==> src/rtl/pll_lock_sequencer_if.sv <==
`default_nettype none
// ============================================================================
//  Module   : pll_lock_sequencer_if
//  Purpose  : Lock inputs, fault clear and sequencer status/outputs bundle.
//  Revision : 1.0  initial release
// ============================================================================
interface pll_lock_sequencer_if #(
   parameter int MAX_RETRIES = 3
) ();
   localparam int c_rw = (MAX_RETRIES > 0) ? $clog2(MAX_RETRIES + 1) : 1;

   logic            locked_pll_0;
   logic            locked_pll_1;
   logic            fault_clr;
   logic            pll1_resetb;
   logic            sys_rst_n;
   logic            fault;
   logic [c_rw-1:0] retry_count;
   logic [2:0]      state;

   modport master (
      output locked_pll_0, locked_pll_1, fault_clr,
      input  pll1_resetb, sys_rst_n, fault, retry_count, state
   );

   modport slave (
      input  locked_pll_0, locked_pll_1, fault_clr,
      output pll1_resetb, sys_rst_n, fault, retry_count, state
   );
endinterface
`default_nettype wire

==> src/rtl/pll_lock_sequencer.sv <==
`default_nettype none
// ============================================================================
//  Module   : pll_lock_sequencer
//  Purpose  : Brings up the PLL0 -> PLL1 chain, releases system reset once
//             both locks are stable, retries PLL1 and latches a fault.
//  Revision : 1.0  initial release
// ============================================================================
module pll_lock_sequencer #(
   parameter int LOCK_STABLE_CYCLES = 2500,
   parameter int PLL1_RESET_CYCLES  = 25,
   parameter int TIMEOUT_CYCLES     = 25000,
   parameter int MAX_RETRIES        = 3
) (
   input  logic                clk_25MHz,
   input  logic                rst_n,
   pll_lock_sequencer_if.slave bus
);
   localparam int c_rw  = (MAX_RETRIES > 0) ? $clog2(MAX_RETRIES + 1) : 1;
   localparam int c_scw = (LOCK_STABLE_CYCLES > 1) ? $clog2(LOCK_STABLE_CYCLES) : 1;
   localparam int c_gcw = $clog2(TIMEOUT_CYCLES + 1);

   localparam logic [c_scw-1:0] c_sc_last      = c_scw'(LOCK_STABLE_CYCLES - 1);
   localparam logic [c_gcw-1:0] c_gc_hold_last = c_gcw'(PLL1_RESET_CYCLES - 1);
   localparam logic [c_gcw-1:0] c_gc_tout_last = c_gcw'(TIMEOUT_CYCLES - 1);
   localparam logic [c_rw-1:0]  c_retry_max    = c_rw'(MAX_RETRIES);

   typedef enum logic [2:0] {
      WAIT_P0 = 3'd0,
      HOLD_P1 = 3'd1,
      WAIT_P1 = 3'd2,
      RUN     = 3'd3,
      FAULT   = 3'd4
   } state_t;

   logic             r_l0_meta, r_l0s, r_l1_meta, r_l1s;
   state_t           r_state, w_next_state;
   logic [c_scw-1:0] r_sc;
   logic [c_gcw-1:0] r_gc;
   logic [c_rw-1:0]  r_retry_count, w_next_retry;
   logic             r_pll1_resetb, r_sys_rst_n, r_fault;
   logic             w_next_pll1_resetb, w_next_sys_rst_n, w_next_fault;
   logic             w_watching, w_lock_mon, w_stable, w_retry, w_state_change;

   always_ff @(posedge clk_25MHz or negedge rst_n) begin
      if (!rst_n) begin
         r_l0_meta <= 1'b0;
         r_l0s     <= 1'b0;
         r_l1_meta <= 1'b0;
         r_l1s     <= 1'b0;
      end else begin
         r_l0_meta <= bus.locked_pll_0;
         r_l0s     <= r_l0_meta;
         r_l1_meta <= bus.locked_pll_1;
         r_l1s     <= r_l1_meta;
      end
   end

   // Only the two WAIT states qualify a lock; WAIT_P1 watches PLL1, WAIT_P0 PLL0.
   assign w_watching     = (r_state == WAIT_P0) || (r_state == WAIT_P1);
   assign w_lock_mon     = (r_state == WAIT_P1) ? r_l1s : r_l0s;
   assign w_stable       = w_watching && w_lock_mon && (r_sc == c_sc_last);
   assign w_state_change = (w_next_state != r_state);

   always_comb begin
      w_next_state = r_state;
      w_next_retry = r_retry_count;
      w_retry      = 1'b0;
      case (r_state)
         WAIT_P0: begin
            if (w_stable) w_next_state = HOLD_P1;
         end
         HOLD_P1: begin
            if (!r_l0s)                    w_next_state = WAIT_P0;
            else if (r_gc == c_gc_hold_last) w_next_state = WAIT_P1;
         end
         WAIT_P1: begin
            // PLL0 loss wins, and a lock reaching stability beats a timeout.
            if (!r_l0s)                      w_next_state = WAIT_P0;
            else if (w_stable)               w_next_state = RUN;
            else if (r_gc == c_gc_tout_last) w_retry      = 1'b1;
         end
         RUN: begin
            if (!r_l0s)      w_next_state = WAIT_P0;
            else if (!r_l1s) w_retry      = 1'b1;
         end
         FAULT: begin
            if (bus.fault_clr) begin
               w_next_state = WAIT_P0;
               w_next_retry = '0;
            end
         end
         default: w_next_state = WAIT_P0;
      endcase

      if (w_retry) begin
         if (r_retry_count == c_retry_max) begin
            w_next_state = FAULT;
         end else begin
            w_next_retry = r_retry_count + c_rw'(1);
            w_next_state = HOLD_P1;
         end
      end

      w_next_pll1_resetb = (w_next_state == WAIT_P1) || (w_next_state == RUN);
      w_next_sys_rst_n   = (w_next_state == RUN);
      w_next_fault       = (w_next_state == FAULT);
   end

   always_ff @(posedge clk_25MHz or negedge rst_n) begin
      if (!rst_n) begin
         r_state       <= WAIT_P0;
         r_retry_count <= '0;
         r_pll1_resetb <= 1'b0;
         r_sys_rst_n   <= 1'b0;
         r_fault       <= 1'b0;
      end else begin
         r_state       <= w_next_state;
         r_retry_count <= w_next_retry;
         r_pll1_resetb <= w_next_pll1_resetb;
         r_sys_rst_n   <= w_next_sys_rst_n;
         r_fault       <= w_next_fault;
      end
   end

   always_ff @(posedge clk_25MHz or negedge rst_n) begin
      if (!rst_n) begin
         r_sc <= '0;
         r_gc <= '0;
      end else begin
         if (w_state_change)              r_sc <= '0;
         else if (w_watching && w_lock_mon) r_sc <= r_sc + c_scw'(1);
         else                             r_sc <= '0;

         if (w_state_change)                                 r_gc <= '0;
         else if ((r_state == HOLD_P1) || (r_state == WAIT_P1)) r_gc <= r_gc + c_gcw'(1);
         else                                                r_gc <= '0;
      end
   end

   assign bus.pll1_resetb = r_pll1_resetb;
   assign bus.sys_rst_n   = r_sys_rst_n;
   assign bus.fault       = r_fault;
   assign bus.retry_count = r_retry_count;
   assign bus.state       = r_state;
endmodule
`default_nettype wire

==> src/flat_wrapper.sv <==
// flat-port wrapper written by rule: the top's interface ports become plain ports
module pll_lock_sequencer_flat 
#(
   parameter int LOCK_STABLE_CYCLES = 2500,
   parameter int PLL1_RESET_CYCLES  = 25,
   parameter int TIMEOUT_CYCLES     = 25000,
   parameter int MAX_RETRIES        = 3
)
  (clk_25MHz, rst_n, bus_locked_pll_0, bus_locked_pll_1, bus_fault_clr, bus_pll1_resetb, bus_sys_rst_n, bus_fault, bus_retry_count, bus_state);
  pll_lock_sequencer_if #(.MAX_RETRIES(MAX_RETRIES)) bus_i ();
  input  logic clk_25MHz;
  input  logic rst_n;
  input wire logic [$bits(bus_i.locked_pll_0)-1:0] bus_locked_pll_0;
  input wire logic [$bits(bus_i.locked_pll_1)-1:0] bus_locked_pll_1;
  input wire logic [$bits(bus_i.fault_clr)-1:0] bus_fault_clr;
  output wire logic [$bits(bus_i.pll1_resetb)-1:0] bus_pll1_resetb;
  output wire logic [$bits(bus_i.sys_rst_n)-1:0] bus_sys_rst_n;
  output wire logic [$bits(bus_i.fault)-1:0] bus_fault;
  output wire logic [$bits(bus_i.retry_count)-1:0] bus_retry_count;
  output wire logic [$bits(bus_i.state)-1:0] bus_state;
  assign bus_i.locked_pll_0 = bus_locked_pll_0;
  assign bus_i.locked_pll_1 = bus_locked_pll_1;
  assign bus_i.fault_clr = bus_fault_clr;
  assign bus_pll1_resetb = bus_i.pll1_resetb;
  assign bus_sys_rst_n = bus_i.sys_rst_n;
  assign bus_fault = bus_i.fault;
  assign bus_retry_count = bus_i.retry_count;
  assign bus_state = bus_i.state;
  pll_lock_sequencer #(.LOCK_STABLE_CYCLES(LOCK_STABLE_CYCLES), .PLL1_RESET_CYCLES(PLL1_RESET_CYCLES), .TIMEOUT_CYCLES(TIMEOUT_CYCLES), .MAX_RETRIES(MAX_RETRIES)) u_core (.clk_25MHz(clk_25MHz), .rst_n(rst_n), .bus(bus_i));
endmodule
==> config.mk <==
export PLATFORM = asap7
export DESIGN_NAME = pll_lock_sequencer_flat
export DESIGN_NICKNAME = d
export VERILOG_FILES = /design/src/rtl/pll_lock_sequencer_if.sv /design/src/rtl/pll_lock_sequencer.sv /design/src/flat_wrapper.sv
export SDC_FILE = /design/constraint.sdc
export NUM_CORES = 1
export LEC_CHECK = 0
export BUFFER_PORTS_ARGS = -buffer_cell BUFx2_ASAP7_75t_R
export CELL_PAD_IN_SITES_DETAIL_PLACEMENT = 0
export CELL_PAD_IN_SITES_GLOBAL_PLACEMENT = 1
export CORE_ASPECT_RATIO = 1.25
export CORE_UTILIZATION = 45
export CORNER = TC
export DETAILED_ROUTE_END_ITERATION = 8
export PLACE_DENSITY = 0.75
export SLEW_MARGIN = 0
export SYNTH_ARGS = -nofsm -noshare
export SYNTH_HDL_FRONTEND = slang
export SYNTH_SLANG_ARGS = --single-unit
==> constraint.sdc <==
# times in ps, capacitances in fF
create_clock -name clk_25MHz -period 400 [get_ports clk_25MHz]
set_input_delay 40 -clock clk_25MHz [delete_from_list [all_inputs] [get_ports clk_25MHz]]
set_output_delay 40 -clock clk_25MHz [all_outputs]
set_load 2 [all_outputs]
==> asap7_excerpts/config.mk <==
# Some lines of asap7/config.mk
# The design's config.mk overrides what is set with ?=.
export DONT_USE_CELLS          = *x1p*_ASAP7* *xp*_ASAP7*
export DONT_USE_CELLS          += SDF* ICG*
export PLACE_DENSITY ?= 0.60
export MIN_ROUTING_LAYER       ?= M2
export MIN_CLK_ROUTING_LAYER   ?= M4
export MAX_ROUTING_LAYER       ?= M7
==> asap7_excerpts/tech.lef <==
# Some lines of asap7/lef/asap7_tech_1x_201209.lef
LAYER M1
  TYPE ROUTING ;
  DIRECTION VERTICAL ;
  PITCH 0.036 ;
  WIDTH 0.018 ;
END M1
LAYER M2
  TYPE ROUTING ;
  DIRECTION HORIZONTAL ;
  WIDTH 0.018 ;
  PITCH 0.045 0.036 ;
END M2
LAYER M3
  TYPE ROUTING ;
  DIRECTION VERTICAL ;
  PITCH 0.036 ;
  WIDTH 0.018 ;
END M3
LAYER M4
  TYPE ROUTING ;
  DIRECTION HORIZONTAL ;
  PITCH 0.048 ;
  WIDTH 0.024 ;
END M4
LAYER M5
  TYPE ROUTING ;
  DIRECTION VERTICAL ;
  PITCH 0.048 ;
  WIDTH 0.024 ;
END M5
LAYER M6
  TYPE ROUTING ;
  DIRECTION HORIZONTAL ;
  PITCH 0.064 ;
  WIDTH 0.032 ;
END M6
LAYER M7
  TYPE ROUTING ;
  DIRECTION VERTICAL ;
  PITCH 0.064 ;
  WIDTH 0.032 ;
  TYPE ROUTING ;
  DIRECTION VERTICAL ;
END M7
# Some lines of asap7/lef/asap7sc7p5t_28_R_1x_220121a.lef
SITE asap7sc7p5t
  CLASS CORE ;
  SIZE 0.054 BY 0.270 ;
END asap7sc7p5t
==> asap7_excerpts/setRC.tcl <==
# Some lines of asap7/setRC.tcl
# kohm/um and fF/um, for estimates until the routed wires are extracted.
set_layer_rc -layer M2 -resistance 4.62311E-02 -capacitance 1.84542E-01
set_layer_rc -layer M3 -resistance 3.63251E-02 -capacitance 1.53955E-01
set_layer_rc -layer M4 -resistance 2.03083E-02 -capacitance 1.89434E-01
set_layer_rc -layer M5 -resistance 1.93005E-02 -capacitance 1.71593E-01
set_layer_rc -layer M6 -resistance 1.18619E-02 -capacitance 1.76146E-01
set_layer_rc -layer M7 -resistance 1.25311E-02 -capacitance 1.47030E-01
set_wire_rc -signal -resistance 3.23151E-02 -capacitance 1.73323E-01
set_wire_rc -clock -resistance 5.13971E-02 -capacitance 1.44549E-01
==> asap7_excerpts/cells.lib <==
/* An excerpt, not the whole library; the values are those that the flow read. Cells: for some kinds
   of gate, the type with the most total area after synthesis of the first run. It also covers part
   of the worst setup path after layout of the first run. Delay tables are given for some arcs of
   that path, cut to the rows and columns near its slews and loads. Further tables are examples,
   with their first few index points only. Units and nominal conditions, the same in each file, are
   given once. Everything else is left out. */
/* asap7/lib/NLDM/asap7sc7p5t_AO_RVT_TT_nldm_211120.lib.gz */
library (asap7sc7p5t_AO_RVT_TT_nldm_211120) {
  delay_model : table_lookup;
  capacitive_load_unit (1,ff);
  leakage_power_unit : "1pW";
  time_unit : "1ps";
  voltage_unit : "1V";
  input_threshold_pct_fall : 50;
  input_threshold_pct_rise : 50;
  nom_temperature : 25;
  nom_voltage : 0.7;
  output_threshold_pct_fall : 50;
  output_threshold_pct_rise : 50;
  slew_lower_threshold_pct_fall : 10;
  slew_lower_threshold_pct_rise : 10;
  slew_upper_threshold_pct_fall : 90;
  slew_upper_threshold_pct_rise : 90;
  operating_conditions (PVT_0P7V_25C) {
    process : 1;
    temperature : 25;
    voltage : 0.7;
  }
  lu_table_template (delay_template_7x7_x1) {
    variable_1 : input_net_transition;
    variable_2 : total_output_net_capacitance;
  }
  cell (AOI21x1_ASAP7_75t_R) {
    area : 0.11664;
    pin (Y) {
      direction : output;
      function : "(!A1 * !B) + (!A2 * !B)";
      timing () {
        related_pin : "A1";
        timing_sense : negative_unate;
        timing_type : combinational;
        cell_rise (delay_template_7x7_x1) {
          index_1 ("20, 40");
          index_2 ("2.88, 5.76, 11.52");
          values ( \
            "22.2574, 33.635, 56.0495", \
            "27.066, 38.7575, 61.2457" \
          );
        }
      }
    }
    pin (A1) {
      direction : input;
      capacitance : 1.11252;
    }
    pin (A2) {
      direction : input;
      capacitance : 0.963289;
    }
    pin (B) {
      direction : input;
      capacitance : 1.13437;
    }
  }
}
/* asap7/lib/NLDM/asap7sc7p5t_OA_RVT_TT_nldm_211120.lib.gz */
library (asap7sc7p5t_OA_RVT_TT_nldm_211120) {
  lu_table_template (delay_template_7x7_x1) {
    variable_1 : input_net_transition;
    variable_2 : total_output_net_capacitance;
  }
  cell (OA211x2_ASAP7_75t_R) {
    area : 0.11664;
    leakage_power () {
      value : 158.446;
    }
    pin (Y) {
      direction : output;
      function : "(A1 * B * C) + (A2 * B * C)";
    }
    pin (A1) {
      direction : input;
      capacitance : 0.488092;
    }
    pin (A2) {
      direction : input;
      capacitance : 0.516908;
    }
    pin (B) {
      direction : input;
      capacitance : 0.393812;
    }
    pin (C) {
      direction : input;
      capacitance : 0.404454;
    }
  }
  cell (OA21x2_ASAP7_75t_R) {
    area : 0.10206;
    pin (Y) {
      direction : output;
      function : "(A1 * B) + (A2 * B)";
      timing () {
        related_pin : "A2";
        timing_sense : positive_unate;
        timing_type : combinational;
        cell_fall (delay_template_7x7_x1) {
          index_1 ("10, 20, 40");
          index_2 ("2.88, 5.76, 11.52");
          values ( \
            "28.5773, 34.3032, 44.415", \
            "31.7266, 37.4671, 47.5623", \
            "37.7652, 43.53, 53.5663" \
          );
        }
      }
    }
    pin (A1) {
      direction : input;
      capacitance : 0.554684;
    }
    pin (A2) {
      direction : input;
      capacitance : 0.584891;
    }
    pin (B) {
      direction : input;
      capacitance : 0.572654;
    }
  }
}
/* asap7/lib/NLDM/asap7sc7p5t_SEQ_RVT_TT_nldm_220123.lib */
library (asap7sc7p5t_SEQ_RVT_TT_nldm_220123) {
  lu_table_template (delay_template_7x7) {
    variable_1 : input_net_transition;
    variable_2 : total_output_net_capacitance;
  }
  power_lut_template (passive_power_template_7x1) {
    variable_1 : input_transition_time;
  }
  cell (DFFASRHQNx1_ASAP7_75t_R) {
    area : 0.37908;
    leakage_power () {
      value : 288.555;
    }
    pin (QN) {
      direction : output;
      function : "IQN";
      timing () {
        related_pin : "CLK";
        timing_sense : non_unate;
        timing_type : rising_edge;
        cell_fall (delay_template_7x7) {
          index_1 ("40, 80");
          index_2 ("2.88, 5.76");
          values ( \
            "77.9739, 91.4094", \
            "86.1947, 99.6339" \
          );
        }
      }
    }
    pin (CLK) {
      direction : input;
      capacitance : 0.462899;
      internal_power () {
        when : "(!D * !RESETN * !SETN * !QN)";
        rise_power (passive_power_template_7x1) {
          index_1 ("5, 10");
          values ( \
            "0.267014, 0.264108" \
          );
        }
      }
    }
    pin (D) {
      direction : input;
      capacitance : 0.561679;
    }
    pin (RESETN) {
      direction : input;
      capacitance : 0.73979;
    }
    pin (SETN) {
      direction : input;
      capacitance : 1.07945;
    }
    ff (IQN,IQNN) {
      clear : "!SETN";
      clocked_on : "CLK";
      next_state : "!D";
      preset : "!RESETN";
    }
  }
}
/* asap7/lib/NLDM/asap7sc7p5t_SIMPLE_RVT_TT_nldm_211120.lib.gz */
library (asap7sc7p5t_SIMPLE_RVT_TT_nldm_211120) {
  lu_table_template (delay_template_7x7_x1) {
    variable_1 : input_net_transition;
    variable_2 : total_output_net_capacitance;
  }
  power_lut_template (power_template_7x7_x1) {
    variable_1 : input_transition_time;
    variable_2 : total_output_net_capacitance;
  }
  cell (OR2x2_ASAP7_75t_R) {
    area : 0.08748;
    pin (Y) {
      direction : output;
      function : "(A) + (B)";
      timing () {
        related_pin : "B";
        timing_sense : positive_unate;
        timing_type : combinational;
        cell_fall (delay_template_7x7_x1) {
          index_1 ("20, 40, 80");
          index_2 ("1.44, 2.88");
          values ( \
            "27.3217, 30.7461", \
            "33.2661, 36.7419", \
            "41.655, 45.286" \
          );
        }
      }
    }
    pin (A) {
      direction : input;
      capacitance : 0.506717;
    }
    pin (B) {
      direction : input;
      capacitance : 0.520764;
    }
  }
  cell (OR3x1_ASAP7_75t_R) {
    area : 0.08748;
    leakage_power () {
      value : 98.7865;
    }
    pin (Y) {
      direction : output;
      function : "(A) + (B) + (C)";
      internal_power () {
        related_pin : "C";
        rise_power (power_template_7x7_x1) {
          index_1 ("5, 10");
          index_2 ("0.72, 1.44");
          values ( \
            "0.0965984, 0.10064", \
            "0.0930368, 0.0970033" \
          );
        }
      }
    }
    pin (A) {
      direction : input;
      capacitance : 0.591509;
    }
    pin (B) {
      direction : input;
      capacitance : 0.553062;
    }
    pin (C) {
      direction : input;
      capacitance : 0.553348;
    }
  }
  cell (OR5x1_ASAP7_75t_R) {
    area : 0.11664;
    pin (Y) {
      direction : output;
      function : "(A) + (B) + (C) + (D) + (E)";
      timing () {
        related_pin : "E";
        timing_sense : positive_unate;
        timing_type : combinational;
        cell_fall (delay_template_7x7_x1) {
          index_1 ("5, 10, 20, 40");
          index_2 ("0.72, 1.44");
          values ( \
            "45.4282, 49.9858", \
            "46.5301, 51.051", \
            "48.4148, 52.9409", \
            "51.6454, 56.1852" \
          );
        }
      }
    }
    pin (A) {
      direction : input;
      capacitance : 0.516661;
    }
    pin (B) {
      direction : input;
      capacitance : 0.469667;
    }
    pin (C) {
      direction : input;
      capacitance : 0.468006;
    }
    pin (D) {
      direction : input;
      capacitance : 0.468636;
    }
    pin (E) {
      direction : input;
      capacitance : 0.505944;
    }
  }
  cell (XOR2x2_ASAP7_75t_R) {
    area : 0.16038;
    leakage_power () {
      value : 239.295;
    }
    pin (Y) {
      direction : output;
      function : "(A * !B) + (!A * B)";
    }
    pin (A) {
      direction : input;
      capacitance : 0.920837;
    }
    pin (B) {
      direction : input;
      capacitance : 0.972031;
    }
  }
}
== Word-level counts from Yosys, hierarchy flattened ==
Cells that the tools add are included.

* Input bits: 5
* Memories kept: 0
* Memory bits (read-only): 0
* Logic and storage cells: 57
* Output and inout bits: 8
* Register bits after elaboration: 39
* Memory bits (writable): 0
* Latch bits: 0

* Multiplexer cells: 25
* Multipliers: 0
* Order comparisons: 0
* Reductions and logical operators: 6
* Shift operators: 0
* Divide/modulo/power cells: 0
* Add/subtract/negate cells: 3
* Equality and inequality tests: 12
* Bitwise logic cells: 0

{| class="wikitable"
|+ Operators with widths
! cell !! count
|-
| 2-to-1 mux 15 bit || 2
|-
| 2-to-1 mux 3 bit || 9
|-
| 2-to-1 mux 12 bit || 2
|-
| adder 15 x 1 -> 15 bit, second input constant || 1
|-
| == test 15 bit, second input constant || 1
|-
| == test 15 x 5 -> 1 bit, second input constant || 1
|-
| case mux 3 bit (5 select lines) || 1
|-
| adder 12 x 1 -> 12 bit, second input constant || 1
|-
| == test 12 bit, second input constant || 1
|-
| == test 3 x 2 -> 1 bit, second input constant || 4
|-
| 2-to-1 mux 2 bit || 4
|-
| == test 3 bit, second input constant || 2
|-
| 2-to-1 mux 1 bit || 6
|-
| == test 3 x 1 -> 1 bit, second input constant || 1
|-
| zero test 3 bit || 1
|-
| logical OR 1 bit || 3
|-
| inequality test 3 bit || 1
|-
| adder 2 x 1 -> 2 bit, second input constant || 1
|-
| == test 2 bit, second input constant || 1
|-
| logical AND 1 bit || 2
|-
| case mux 1 bit (2 select lines) || 1
|}

== Longest topological paths before layout ==
Gate-level depths: netlist of the first run.

* Depth in word-level cells: 10
* Depth in mapped cells: 8
* Gate-level depth less buffers: 6

== Worst setup path before layout of the first run ==
No wires, ideal clock.

* Path kind: register to register
* Start: register u_core.r_gc[0]
* End: register u_core.r_gc[14]
* Path slack: 73.2 ps
* Data required time: 381.2 ps
* Cell stages (with the launch flop): 7
* Clock period less this slack: 326.8 ps
* Arrival: 308.1 ps
* Path buffers: 0
* Setup time: 18.8 ps
* Cell sequence: DFFASRHQNx1 OR4x1 OR3x1 OR4x1 OR3x1 XOR2x2 OA21x2

* Longest elaborated chain between the ends: 8

{| class="wikitable"
|+ Ends and longest elaborated chain
! what !! RTL line !! source
|-
| start, declared || pll_lock_sequencer.sv:38 || <nowiki>logic [c_gcw-1:0] r_gc;</nowiki>
|-
| start signal, assigned || pll_lock_sequencer.sv:135 || <nowiki>else if ((r_state == HOLD_P1) || (r_state == WAIT_P1)) r_gc <= r_gc + c_gcw'(1);</nowiki>
|-
| == test 15 bit || pll_lock_sequencer.sv:80 || <nowiki>else if (r_gc == c_gc_tout_last) w_retry = 1'b1;</nowiki>
|-
| 2-to-1 mux 1 bit || pll_lock_sequencer.sv:80 ||
|-
| 2-to-1 mux 1 bit || pll_lock_sequencer.sv:79 || <nowiki>else if (w_stable) w_next_state = RUN;</nowiki>
|-
| 2-to-1 mux 1 bit || pll_lock_sequencer.sv:78 || <nowiki>if (!r_l0s) w_next_state = WAIT_P0;</nowiki>
|-
| case mux 1 bit (2 select lines) || pll_lock_sequencer.sv:68 || <nowiki>case (r_state)</nowiki>
|-
| 2-to-1 mux 3 bit || pll_lock_sequencer.sv:95 || <nowiki>if (w_retry) begin</nowiki>
|-
| inequality test 3 bit || pll_lock_sequencer.sv:62 || <nowiki>assign w_state_change = (w_next_state != r_state);</nowiki>
|-
| 2-to-1 mux 15 bit (*) || pll_lock_sequencer.sv:134 || <nowiki>if (w_state_change) r_gc <= '0;</nowiki>
|}

Mark *: on every way between the ends. The rest lies on a longest branch, timed or not.

== Worst setup path in the final report of the first run ==
* Start: register u_core.r_gc[7]
* End: register u_core.r_gc[3]

* Longest elaborated chain between the ends: 8

{| class="wikitable"
|+ Ends and longest elaborated chain
! what !! RTL line
|-
| == test 15 bit || pll_lock_sequencer.sv:80
|-
| 2-to-1 mux 1 bit || pll_lock_sequencer.sv:80
|-
| 2-to-1 mux 1 bit || pll_lock_sequencer.sv:79
|-
| 2-to-1 mux 1 bit || pll_lock_sequencer.sv:78
|-
| case mux 1 bit (2 select lines) || pll_lock_sequencer.sv:68
|-
| 2-to-1 mux 3 bit (*) || pll_lock_sequencer.sv:95
|-
| inequality test 3 bit (*) || pll_lock_sequencer.sv:62
|-
| 2-to-1 mux 15 bit (*) || pll_lock_sequencer.sv:134
|}

Marks and branches as above.

== The excerpt's cells in the synthesized netlist of the first run ==
{| class="wikitable"
|+ Cells by type
! cell type !! count !! total area (um^2)
|-
| DFFASRHQNx1 || 37 || 14.026
|-
| OR3x1 || 19 || 1.662
|-
| XOR2x2 || 9 || 1.443
|-
| OA211x2 || 11 || 1.283
|-
| OA21x2 || 10 || 1.021
|-
| OR5x1 || 4 || 0.467
|-
| OR2x2 || 4 || 0.350
|-
| AOI21x1 || 2 || 0.233
|-
| types not in the excerpt (23) || 92 || 8.384
|-
| total || 188 || 28.868
|}

== Worst setup path after layout of the first run, arc by arc ==
Loads are pin plus wire capacitance. Wire resistance can move a delay away from a plain table lookup.

* Path kind: register to register
* Launch clock arrival: 54.7 ps

{| class="wikitable"
|+ Arcs
! cell type !! arc !! edges !! wire delay to the input (ps) !! input slew (ps) !! load (fF) !! cell delay (ps) !! arrival at the output (ps)
|-
| DFFASRHQNx1 || CLK to QN || rise to fall || 0.0 || 40.1 || 3.24 || 79.6 || 134.3
|-
| OR2x2 || B to Y || fall to fall || 0.2 || 41.1 || 1.85 || 34.4 || 168.9
|-
| OR5x1 || E to Y || fall to fall || 0.2 || 13.4 || 0.59 || 46.3 || 215.4
|-
| OR5x1 || E to Y || fall to fall || 0.0 || 14.8 || 1.33 || 51.2 || 266.7
|-
| OA21x2 || A2 to Y || fall to fall || 0.1 || 20.8 || 4.77 || 35.4 || 302.2
|-
| AOI21x1 || A1 to Y || fall to rise || 0.3 || 23.7 || 10.82 || 53.6 || 356.1
|-
| OA211x2 || A2 to Y || rise to rise || 0.7 || 103.5 || 0.71 || 44.2 || 401.0
|}

* Arrival: 401.1 ps
* Data required time: 436.6 ps
* Path slack: 35.5 ps

==> results of run 1 <==
## layout make-up
type | count | area, um2 | area share [%]
Sequential cell | 37 | 14.0 | 41.9
Multi-Input combinational cell | 122 | 13.1 | 39.1
Tap cell | 64 | 1.87 | 5.58
Tie cell | 37 | 1.62 | 4.84
Timing Repair Buffer | 18 | 1.33 | 3.97
Inverter | 20 | 0.904 | 2.70
Clock buffer | 5 | 0.365 | 1.09
Clock inverter | 3 | 0.262 | 0.784
## cells in the final DEF, fill, tap and decap left out, types with 2 or more instances in the layout
cell type	instances
OR2x2	4
OA21x2	10
NOR2x1	3
OR3x1	19
OA211x2	11
INVx1	18
OR4x1	2
AND5x1	2
OAI21x1	9
DFFASRHQNx1	37
AO21x1	3
NAND2x1	10
AOI21x1	2
XOR2x2	9
AND2x2	5
INVx2	2
OR5x1	4
AND3x1	10
AND4x1	12
BUFx2	22
TIEHIx1	37
## flip-flops by register name (all words and copies together) (netlist names)
signal	count
u_core.r_gc	15
u_core.r_sc	12
u_core.bus.retry_count	2
u_core.bus.fault	1
u_core.bus.pll1_resetb	1
u_core.bus.state	1
u_core.bus.sys_rst_n	1
u_core.r_l0_meta	1
u_core.r_l0s	1
u_core.r_l1_meta	1
u_core.r_l1s	1
## how the worst min path moves through the flow
stage	start	endpoint	slack [ps]	depth (start not counted)
4_1_cts	bus_fault_clr	u_core.bus.fault$_DFF_PN0_	1	3
3_3_place_gp	bus_locked_pll_1	u_core.r_l1_meta$_DFF_PN0_	45	1
3_5_place_dp	bus_locked_pll_1	u_core.r_l1_meta$_DFF_PN0_	46	1
5_1_grt	bus_locked_pll_1	u_core.r_l1_meta$_DFF_PN0_	6	3
6_report	rst_n	u_core.bus.sys_rst_n$_DFF_PN0_	11	1
2_1_floorplan	rst_n	u_core.bus.fault$_DFF_PN0_	19	0
## where the power goes
part | total (mW) | internal [mW] | switching, mW | leakage [nW]
logic | 0.0116 | 0.00398 | 0.00763 | 17.5
clock network | 0.0575 | 0.0167 | 0.0408 | 0.648
registers | 0.0662 | 0.0645 | 0.00176 | 5.41
total | 0.135 | 0.0851 | 0.0502 | 23.6
## metal layers
layer / global-route usage, % / vias up / share of wire, %
M1: - / 732 / -
M2: 13.6 / 1108 / 41
M3: 13.2 / 67 / 52
M4: 1.84 / 9 / 5.1
M5: 1.63 / 0 / 1.6
M6: 0 / 0 / 0
M7: 0 / - / 0
## logic make-up after synthesis
logic type,after synthesis,synth area share (%)
xor gates and xnor gates,11,6.16
AOI/OAI and AO/OA,37,14.3
DFF,37,48.6
and+or+nand+nor,74,24.8
other,1,0.152
buffers and inverters,28,5.91
## through the flow
stage / hold slack [ps] / setup WS, ps / instances
2_1_floorplan: 18.8 / 73.2 / 224
3_5_place_dp: 45.6 / 43.6 / 293
6_report: 10.8 / 35.5 / 306
4_1_cts: 1.47 / 36.2 / 305
3_3_place_gp: 45.4 / 46.7 / 293
5_1_grt: 6.30 / 24.0 / 306
==> run summary, run 1 <==
Seq/Total Area, Yosys = 48.6%
Max VDD drop = 0.00106 V
Clock sinks = 37
Synth top cells by count = 37 x DFFASRHQNx1, 19 x OR3x1, 18 x INVx1
Max cap viols = 0
DIE AREA = 100 um2
Via count = 1916
Status = completed
Vias per std cell = 6.26
RSZ-0062 raised after global routing = no
Cell Chain, Critical Path = OR2x2, OR5x1, OR5x1, OA21x2, AOI21x1, OA211x2
GRT overflow = 0
CP Capture Type = flop
Hold/Removal Path Class = in2async
WL final = 492 um
Fin. Hold Viols = 0
Port Buffers = 12
Most frequent CP cell = OR5x1
Rel. slew slack = 48.6%
Setup Viol. Count Final = 0
Gr usage total = 6.22%
Resized cells post-CTS = 0
Remaining DRCs = 0
Fin area = 33.5 um2
WL M2 = 200 um
Detailed Routing Iterations Pass 1 = 2
Largest net degree at the start of global routing = 38
Post-CTS setup buffer count = 0
Synth warn = 1
R2R setup slack = 36 ps
Power per cell area = 4050 nW/um2
Setup crit end = u_core.r_gc[3]$_DFF_PN0_
Final HPWL DP = 348 um
Slew of the pin with the lowest slew margin = 165 ps
Initial core utilization = 46.9%
Origin of the critical flop-to-flop path = u_core.r_gc[7]$_DFF_PN0_
Proportion of netlist area held by the largest area contributor = 48.6%
CP bufs+invs = 0
CTS tree = built
Total Nets Final = 246
Synthesis-to-layout area growth = 15.9%
Vias in the first global route = 1801
Netlist Area Pre-Place = 28.9 um2
Syn Area/Cell = 0.154 um2
Critical R2R Capture = u_core.r_gc[3]$_DFF_PN0_
Die width = 9.16 um
Placed cell area = 32.5 um2
Largest delay share family, worst path = compound AO/OA/AOI/OAI gates
Ys async rst share = 100%
Count leader, synth = DFFASRHQNx1
Number of cells on the critical path = 6
First-pass GRT wire length = 804 um
Crit path from = u_core.r_gc[7]$_DFF_PN0_
Post-synth top flop = DFFASRHQNx1
Root buf cell = BUFx2
Hold buffer count at CTS = 4
Clk slew on worst S/H paths = 40 ps
CP max FO = 15
Core Area = 61.6 um2
Skew final = 6.36 ps
Setup tns final = 0 ps
IO Count = 13
Final core occ = 54.3%
Startpoint Class = flop
Synth Register Bits = 37
Post-route antenna net violation count = 0
Slowest stage delay, CP = 80 ps
Critical Path RT = 437 ps
Core Rows = 32
Fin. max-slew vios = 0
Final Cycle Share = 91.1%
R2R depth = 6
Leak Pwr = 23.6 nW
Kind of critical path = reg2reg
Tot Pwr = 0.135 mW
Filler instances = 365
Slowest stage cell, crit path = DFFASRHQNx1
Largest cells by area after synthesis = DFFASRHQNx1 49%, OR3x1 5.8%, XOR2x2 5.0%
Crit path time final = 364 ps
Share of layout cells above drive strength 1 = 29.8%
ANT cells = 0
TritonCTS Buffers = 5
H-tree depth = 2
Initial DRC count = 43
Worst-Skew Late Latency = 55 ps
WL M4 = 25 um
Max Root-Sink Buffers = 2
Synth Instances = 188
Max frequency = 2740 MHz
Synth cell types = 31
Die Y-Extent = 11.0 um
Routed len/inst = 1.61 um
M3 routed WL = 257 um
Routability cong. = 0.544
Arrival @ worst endpoint = 401 ps
Yosys top cell by area = DFFASRHQNx1
(Power assumes the default switching activity.)
==> inputs of run 2 (changes only) <==
Settings changed: PLACE_DENSITY 0.75 to 0.78.
Clock period 400 ps to 330 ps, I/O delays scaled along.
==> run summary, run 2 (synthesized netlist as in run 1, its figures left out) <==
Status = completed
Worst setup margin = 6.28 ps (-29.3 ps)
Slowest stage cell, crit path = DFFASRHQNx1
Fin. max-slew vios = 0 (unchanged)
Final Cycle Share = 98.1% (+7.0 points)
Initial DRC count = 48 (+12%)
Remaining DRCs = 0 (unchanged)
Max reg flops = 15 (unchanged)
Detailed Routing Iterations Pass 1 = 3 (+1)
Gr usage total = 6.17% (-0.051 points)
Initial core utilization = 46.9% (unchanged)
Comb power frac = 9.2% (+0.6 points)
Pre-CTS WS = 9.21 ps (-34.4 ps)
Setup Viol. Count Final = 0 (unchanged)
Max Root-Sink Buffers = 2 (unchanged)
Vias in the first global route = 1882 (+4.5%)
Max frequency = 3090 MHz (+13%)
Crit path from = u_core.r_gc[13]$_DFF_PN0_
Sw power = 0.0530 mW (+5.6%)
Arrival @ worst endpoint = 372 ps (-29 ps)
Max Used Layer = M5
Synthesis-to-layout area growth = 26.1%
Die width = 9.16 um (unchanged)
R2R depth = 6 (unchanged)
Core Area = 61.6 um2 (unchanged)
First-pass GRT wire length = 821 um (+2.1%)
Worst-Skew Late Latency = 52 ps (-3 ps)
Total Nets Final = 279 (+13%)
Share of layout cells above drive strength 1 = 38.0% (+8.2 points)
Clock sinks = 37 (unchanged)
Clk slew on worst S/H paths = 32 ps (-8 ps)
Tot Pwr = 0.166 mW (+22%)
Power per cell area = 4550 nW/um2 (+12%)
Internal Power = 0.112 mW (+32%)
CP max FO = 15 (unchanged)
GRT overflow = 0 (unchanged)
Critical R2R Capture = u_core.r_gc[5]$_DFF_PN0_
TritonCTS Buffers = 5 (unchanged)
WL M2 = 194 um (-3.0%)
Max cap viols = 0 (unchanged)
Leak Pwr = 30.5 nW (+29%)
WL final = 480 um (-2.4%)
CP Capture Type = flop
R2R setup slack = 6 ps (-29 ps)
Root buf cell = BUFx2
Setup tns final = 0 ps (unchanged)
Filler instances = 350 (-4.1%)
M3 routed WL = 251 um (-2.3%)
Hold slack = 6.03 ps (-4.76 ps)
Kind of critical path = reg2reg
Core Rows = 32 (unchanged)
WL M4 = 27 um (+8.0%)
Register bank with the most flops = u_core.r_gc
Slew of the pin with the lowest slew margin = 160 ps (-4.62 ps)
Origin of the critical flop-to-flop path = u_core.r_gc[13]$_DFF_PN0_
RSZ-0062 raised after global routing = yes
Routability cong. = 0.537 (-1.3%)
Final HPWL DP = 354 um (+1.6%)
DIE AREA = 100 um2 (unchanged)
Fin. Hold Viols = 0 (unchanged)
Clock share of power = 42.3% (-0.2 points)
Critical Path RT = 378 ps (-58 ps)
Largest net degree at the start of global routing = 38 (unchanged)
Post-route antenna net violation count = 0 (unchanged)
H-tree depth = 2 (unchanged)
Crit path time final = 324 ps (-40.7 ps)
Most frequent cells in the layout = 37 x DFFASRHQNx1, 37 x TIEHIx1, 33 x BUFx3, 23 x BUFx2, 19 x OR3x1
Cell Chain, Critical Path = OR2x6, OR5x1, OR5x1, OA211x2, AND4x2, OA211x2
ANT cells = 0 (unchanged)
Sw frac = 32.0% (-5.1 points)
Die Y-Extent = 11.0 um (unchanged)
Via count = 2041 (+6.5%)
Max VDD drop = 0.00140 V (+32%)
Seq pwr share = 48.4% (-0.5 points)
Fin cells = 338 (+10%)
Startpoint Class = flop
Routed len/inst = 1.42 um (-12%)
Port Buffers = 12 (unchanged)
Rel. slew slack = 50.0% (+1.4 points)
Vias per std cell = 6.04 (-3.6%)
Hold/Removal Path Class = in2async
Slowest stage delay, CP = 74 ps (-6 ps)
Skew final = 4.42 ps (-1.94 ps)
IO Count = 13 (unchanged)
Placed cells = 323 (+10%)
CTS tree = built
-- run 2: final cells by class --
class	instances	area, um2	area share, %
Clock buffer	7	0.612	1.68
Inverter	20	0.904	2.48
Multi-Input combinational cell	122	13.1	36.0
Sequential cell	37	14.0	38.5
Tap cell	64	1.87	5.13
Tie cell	37	1.62	4.45
Timing Repair Buffer	51	4.27	11.7
-- run 2: repair_timing --
action / in CTS / in global routing
setup buffers: 0 / 3
endpoints found under the setup margin: 0 / 12
hold buffers: 5 / 0
gates resized for setup: 0 / 0
hold endpoints to repair: 3 / 0
-- run 2: power by group through the flow --
stage	Clock, mW	Sequential [mW]	Combinational [mW]
after detailed placement	0	0.0829	0.0143
final	0.0701	0.0802	0.0153
after CTS	0.0714	0.0801	0.0152
after floorplan	0	0.0833	0.00837
after global routing	0.0748	0.0803	0.0162
after global placement	0	0.0829	0.0141
-- run 2: critical path: cells and delay by family (launching register included) --
kind            cells  cell delay, ps
compound gates      2              79
simple gates        4             166
flops               1              74
-- run 2: through the flow --
stage                     cell area (um2)  util [%]
after global placement               35.2      57.1
after CTS                            36.1      58.7
after detailed placement             35.2      57.1
after floorplan                      30.4         -
final                                36.4      59.1
after global routing                 36.4      59.1
-- run 2: how the worst max path moves through the flow --
stage	end	slack, ps
after CTS	u_core.r_gc[2]$_DFF_PN0_	5
final	u_core.r_gc[5]$_DFF_PN0_	6
after detailed placement	u_core.r_sc[3]$_DFF_PN0_	9
after global routing	u_core.r_sc[4]$_DFF_PN0_	-0.6
after floorplan	u_core.r_gc[14]$_DFF_PN0_	3
after global placement	u_core.r_gc[7]$_DFF_PN0_	12
-- run 2: layer usage --
metal | GRT usage, % | vias up
M2 | 13.7 | 1159
M5 | 1.46 | 0
M3 | 13.1 | 77
M7 | 0 | -
M6 | 0 | 0
M1 | - | 797
M4 | 1.56 | 8
==> inputs of run 3 (changes only) <==
Settings changed: ABC_AREA set to 1.
==> run summary, run 3 <==
Status = finished with violations
Failing checks = negative setup slack
Fin area = 54.3 um2 (+49%)
Initial DRC count = 23 (-52%)
Seq/Total Area, Yosys = 32.6% (-16 points)
Critical R2R Capture = u_core.r_gc[2]$_DFF_PN0_
Final Cycle Share = 101% (+3.2 points)
Routing usage on M2 = 13.2% (-0.47 points)
Synth cell types = 27 (-13%)
Synth top cells by count = 38 x INVx1, 37 x DFFASRHQNx1, 36 x NOR2x1
First-pass GRT wire length = 1200 um (+46%)
Power per cell area = 3410 nW/um2 (-25%)
Routability cong. = 0.528 (-1.7%)
R2R setup slack = -4 ps (-11 ps)
Pre-CTS WS = -14.2 ps (-23.4 ps)
Max cap viols = 0 (unchanged)
IO Count = 13 (unchanged)
Arrival @ worst endpoint = 383 ps (+11 ps)
Synth Instances = 293 (+56%)
GR Util M4 = 1.34% (-0.22 points)
Port Buffers = 12 (unchanged)
Max reg flops = 15 (unchanged)
Syn Area/Cell = 0.147 um2 (-4.5%)
Critical Path RT = 379 ps (about the same)
Final HPWL DP = 532 um (+50%)
CP Capture Type = flop
Clock sinks = 37 (unchanged)
Total Nets Final = 411 (+47%)
Share of layout cells above drive strength 1 = 36.0% (-2.0 points)
Rel. slew slack = 48.2% (-1.8 points)
Final core occ = 57.9% (-1.2 points)
Max frequency = 2990 MHz (-3.2%)
Max Root-Sink Buffers = 2 (unchanged)
CP max FO = 9 (-6)
Ys async rst share = 100% (unchanged)
Slew of the pin with the lowest slew margin = 166 ps (+5.69 ps)
GRT overflow = 0 (unchanged)
Core Rows = 40 (+25%)
Leak Pwr = 51.5 nW (+69%)
Slowest stage cell, crit path = DFFASRHQNx1
ANT cells = 0 (unchanged)
Remaining DRCs = 0 (unchanged)
Setup crit end = u_core.r_gc[2]$_DFF_PN0_
Root buf cell = BUFx4
Hold/Removal Path Class = in2async
Register bank with the most flops = u_core.r_gc
Vias in the first global route = 2757 (+46%)
Largest cells by area after synthesis = DFFASRHQNx1 33%, NOR3x2 14%, NOR2x1 7.3%
H-tree depth = 2 (unchanged)
R2R depth = 12 (+6)
Worst-Skew Late Latency = 56 ps (+4 ps)
Commonest non-fill, non-tap cell in the layout = BUFx3
TritonCTS Buffers = 5 (unchanged)
Via count = 2677 (+31%)
Max VDD drop = 0.00152 V (+8.7%)
Synth Register Bits = 37 (unchanged)
Die Y-Extent = 12.9 um (+18%)
WL final = 686 um (+43%)
Setup Viol. Count Final = 23 (+23)
Proportion of netlist area held by the largest area contributor = 32.6% (-16 points)
Origin of the critical flop-to-flop path = u_core.bus.fault$_DFF_PN0_
Fin. max-slew vios = 0 (unchanged)
RSZ-0062 raised after global routing = yes
Fin. Hold Viols = 0 (unchanged)
Crit path from = u_core.bus.fault$_DFF_PN0_
DIE AREA = 139 um2 (+38%)
Die width = 10.7 um (+17%)
Slowest stage delay, CP = 62 ps (-12 ps)
Largest net degree at the start of global routing = 38 (unchanged)
Tot Pwr = 0.185 mW (+12%)
Most frequent cells in the layout = 50 x BUFx3, 38 x INVx1, 37 x DFFASRHQNx1, 37 x TIEHIx1, 36 x NOR2x1
Vias per std cell = 5.51 (-8.8%)
Synth warn = 1 (unchanged)
Most frequent CP cell = NAND2x2
Routed len/inst = 1.41 um (-0.61%)
Largest delay share family, worst path = simple AND/OR/NAND/NOR gates
Core Area = 93.9 um2 (+52%)
Detailed Routing Iterations Pass 1 = 3 (unchanged)
Skew final = 4.12 ps (-0.306 ps)
Crit path time final = 334 ps (+10.6 ps)
CP bufs+invs = 3 (+3)
Post-synth top flop = DFFASRHQNx1
Grt M3 use = 16.0% (+2.8 points)
Yosys top cell by area = DFFASRHQNx1
Hold slack = 3.69 ps (-2.35 ps)
Gr usage total = 6.74% (+0.57 points)
Placed cell area = 51.7 um2 (+47%)
GRT busiest layer = M3
Netlist Area Pre-Place = 43.0 um2 (+49%)
Worst setup margin = -4.30 ps (-10.6 ps)
Clk slew on worst S/H paths = 23 ps (-9 ps)
Number of cells on the critical path = 12 (+6)
Count leader, synth = INVx1
Kind of critical path = reg2reg
Initial core utilization = 45.8% (-1.1 points)
CTS tree = built
Post-route antenna net violation count = 0 (unchanged)
Synthesis-to-layout area growth = 26.4%
Startpoint Class = flop
Cell Chain, Critical Path = BUFx6f, INVx8, NOR2x2, NAND3x1, NAND2x2, NAND2x2, AOI21x1, OAI21x1, XOR2x2, NAND2x2, BUFx12f, NOR3x1
==> run 3: cell types whose count changed after synthesis, moves of 12 or more <==
cell / before / now
AND2x2: 5 / 18
NOR3x1: 0 / 16
NOR3x2: 0 / 20
AND4x1: 12 / 0
INVx1: 18 / 38
NOR2x1: 3 / 36
NAND2x1: 10 / 34
==> run 3: worst min path at each step <==
stage / start / endpoint / slack [ps] / cells past startpoint
final: rst_n / u_core.r_gc[5]$_DFF_PN0_ / 4 / 1
after global routing: bus_fault_clr / u_core.bus.retry_count[0]$_DFF_PN0_ / 5 / 3
after global placement: bus_locked_pll_1 / u_core.r_l1_meta$_DFF_PN0_ / 38 / 1
after detailed placement: bus_locked_pll_0 / u_core.r_l0_meta$_DFF_PN0_ / 38 / 1
after floorplan: rst_n / u_core.bus.fault$_DFF_PN0_ / 12 / 0
after CTS: bus_fault_clr / u_core.bus.retry_count[0]$_DFF_PN0_ / 5 / 3
==> run 3: logic make-up (layout without fill, tap and decap cells) <==
logic type,after synthesis,after routing,synth area share [%]
simple gates,165,165,48.6
buf+inv,52,129,8.72
flops,37,37,32.6
compound gates,35,35,8.82
xor+xnor,3,3,1.12
other cells,1,37,0.102
==> run 3: final cells by class <==
class	instances	area [um2]
fill	528	39.6
tie	37	1.62
sequential	37	14.0
multi-input combinational	203	25.5
clock buffer	7	0.758
tap	80	2.33
inverter	41	1.92
timing repair buffer	81	8.19
==> run 3: worst register-to-register path, delay by kind of cell, from the launching register on <==
family	cells	stage delay (ps)
simple gates	6	117
buf+inv	3	72
flops	1	62
compound gates	2	42
xor+xnor	1	34
==> run 3: where the power goes <==
part	internal [mW]	total [mW]	switching, mW
logic	0.00791	0.0204	0.0124
registers	0.0795	0.0815	0.00195
clock network	0.0406	0.0833	0.0428
total	0.128	0.185	0.0572
==> run 3: timing repair <==
| item | CTS | global route |
|---|---|---|
| setup buffers | 5 | 3 |
| hold endpoints to repair | 2 | 0 |
| pin swaps | 14 | 16 |
| gates cloned | 0 | 0 |
| hold buffers | 4 | 0 |
| gates resized for setup | 7 | 3 |
| endpoints found under the setup margin | 26 | 27 |
==> run 3: layer usage <==
| layer | part of all wire (%) | wire (um) | vias up |
|---|---|---|---|
| M4 | 3.2 | 22 | 16 |
| M6 | 0 | 0 | 0 |
| M5 | 2.3 | 16 | 0 |
| M7 | 0 | 0 | - |
| M2 | 37 | 254 | 1497 |
| M1 | - | - | 1098 |
| M3 | 57 | 394 | 66 |
==> run 3: per-stage QoR <==
step / setup TNS (ps) / std cells
6_report: -45.1 / 486
5_1_grt: -347 / 486
4_1_cts: -37.3 / 483
3_5_place_dp: -261 / 467
3_3_place_gp: -214 / 467
2_1_floorplan: -568 / 329
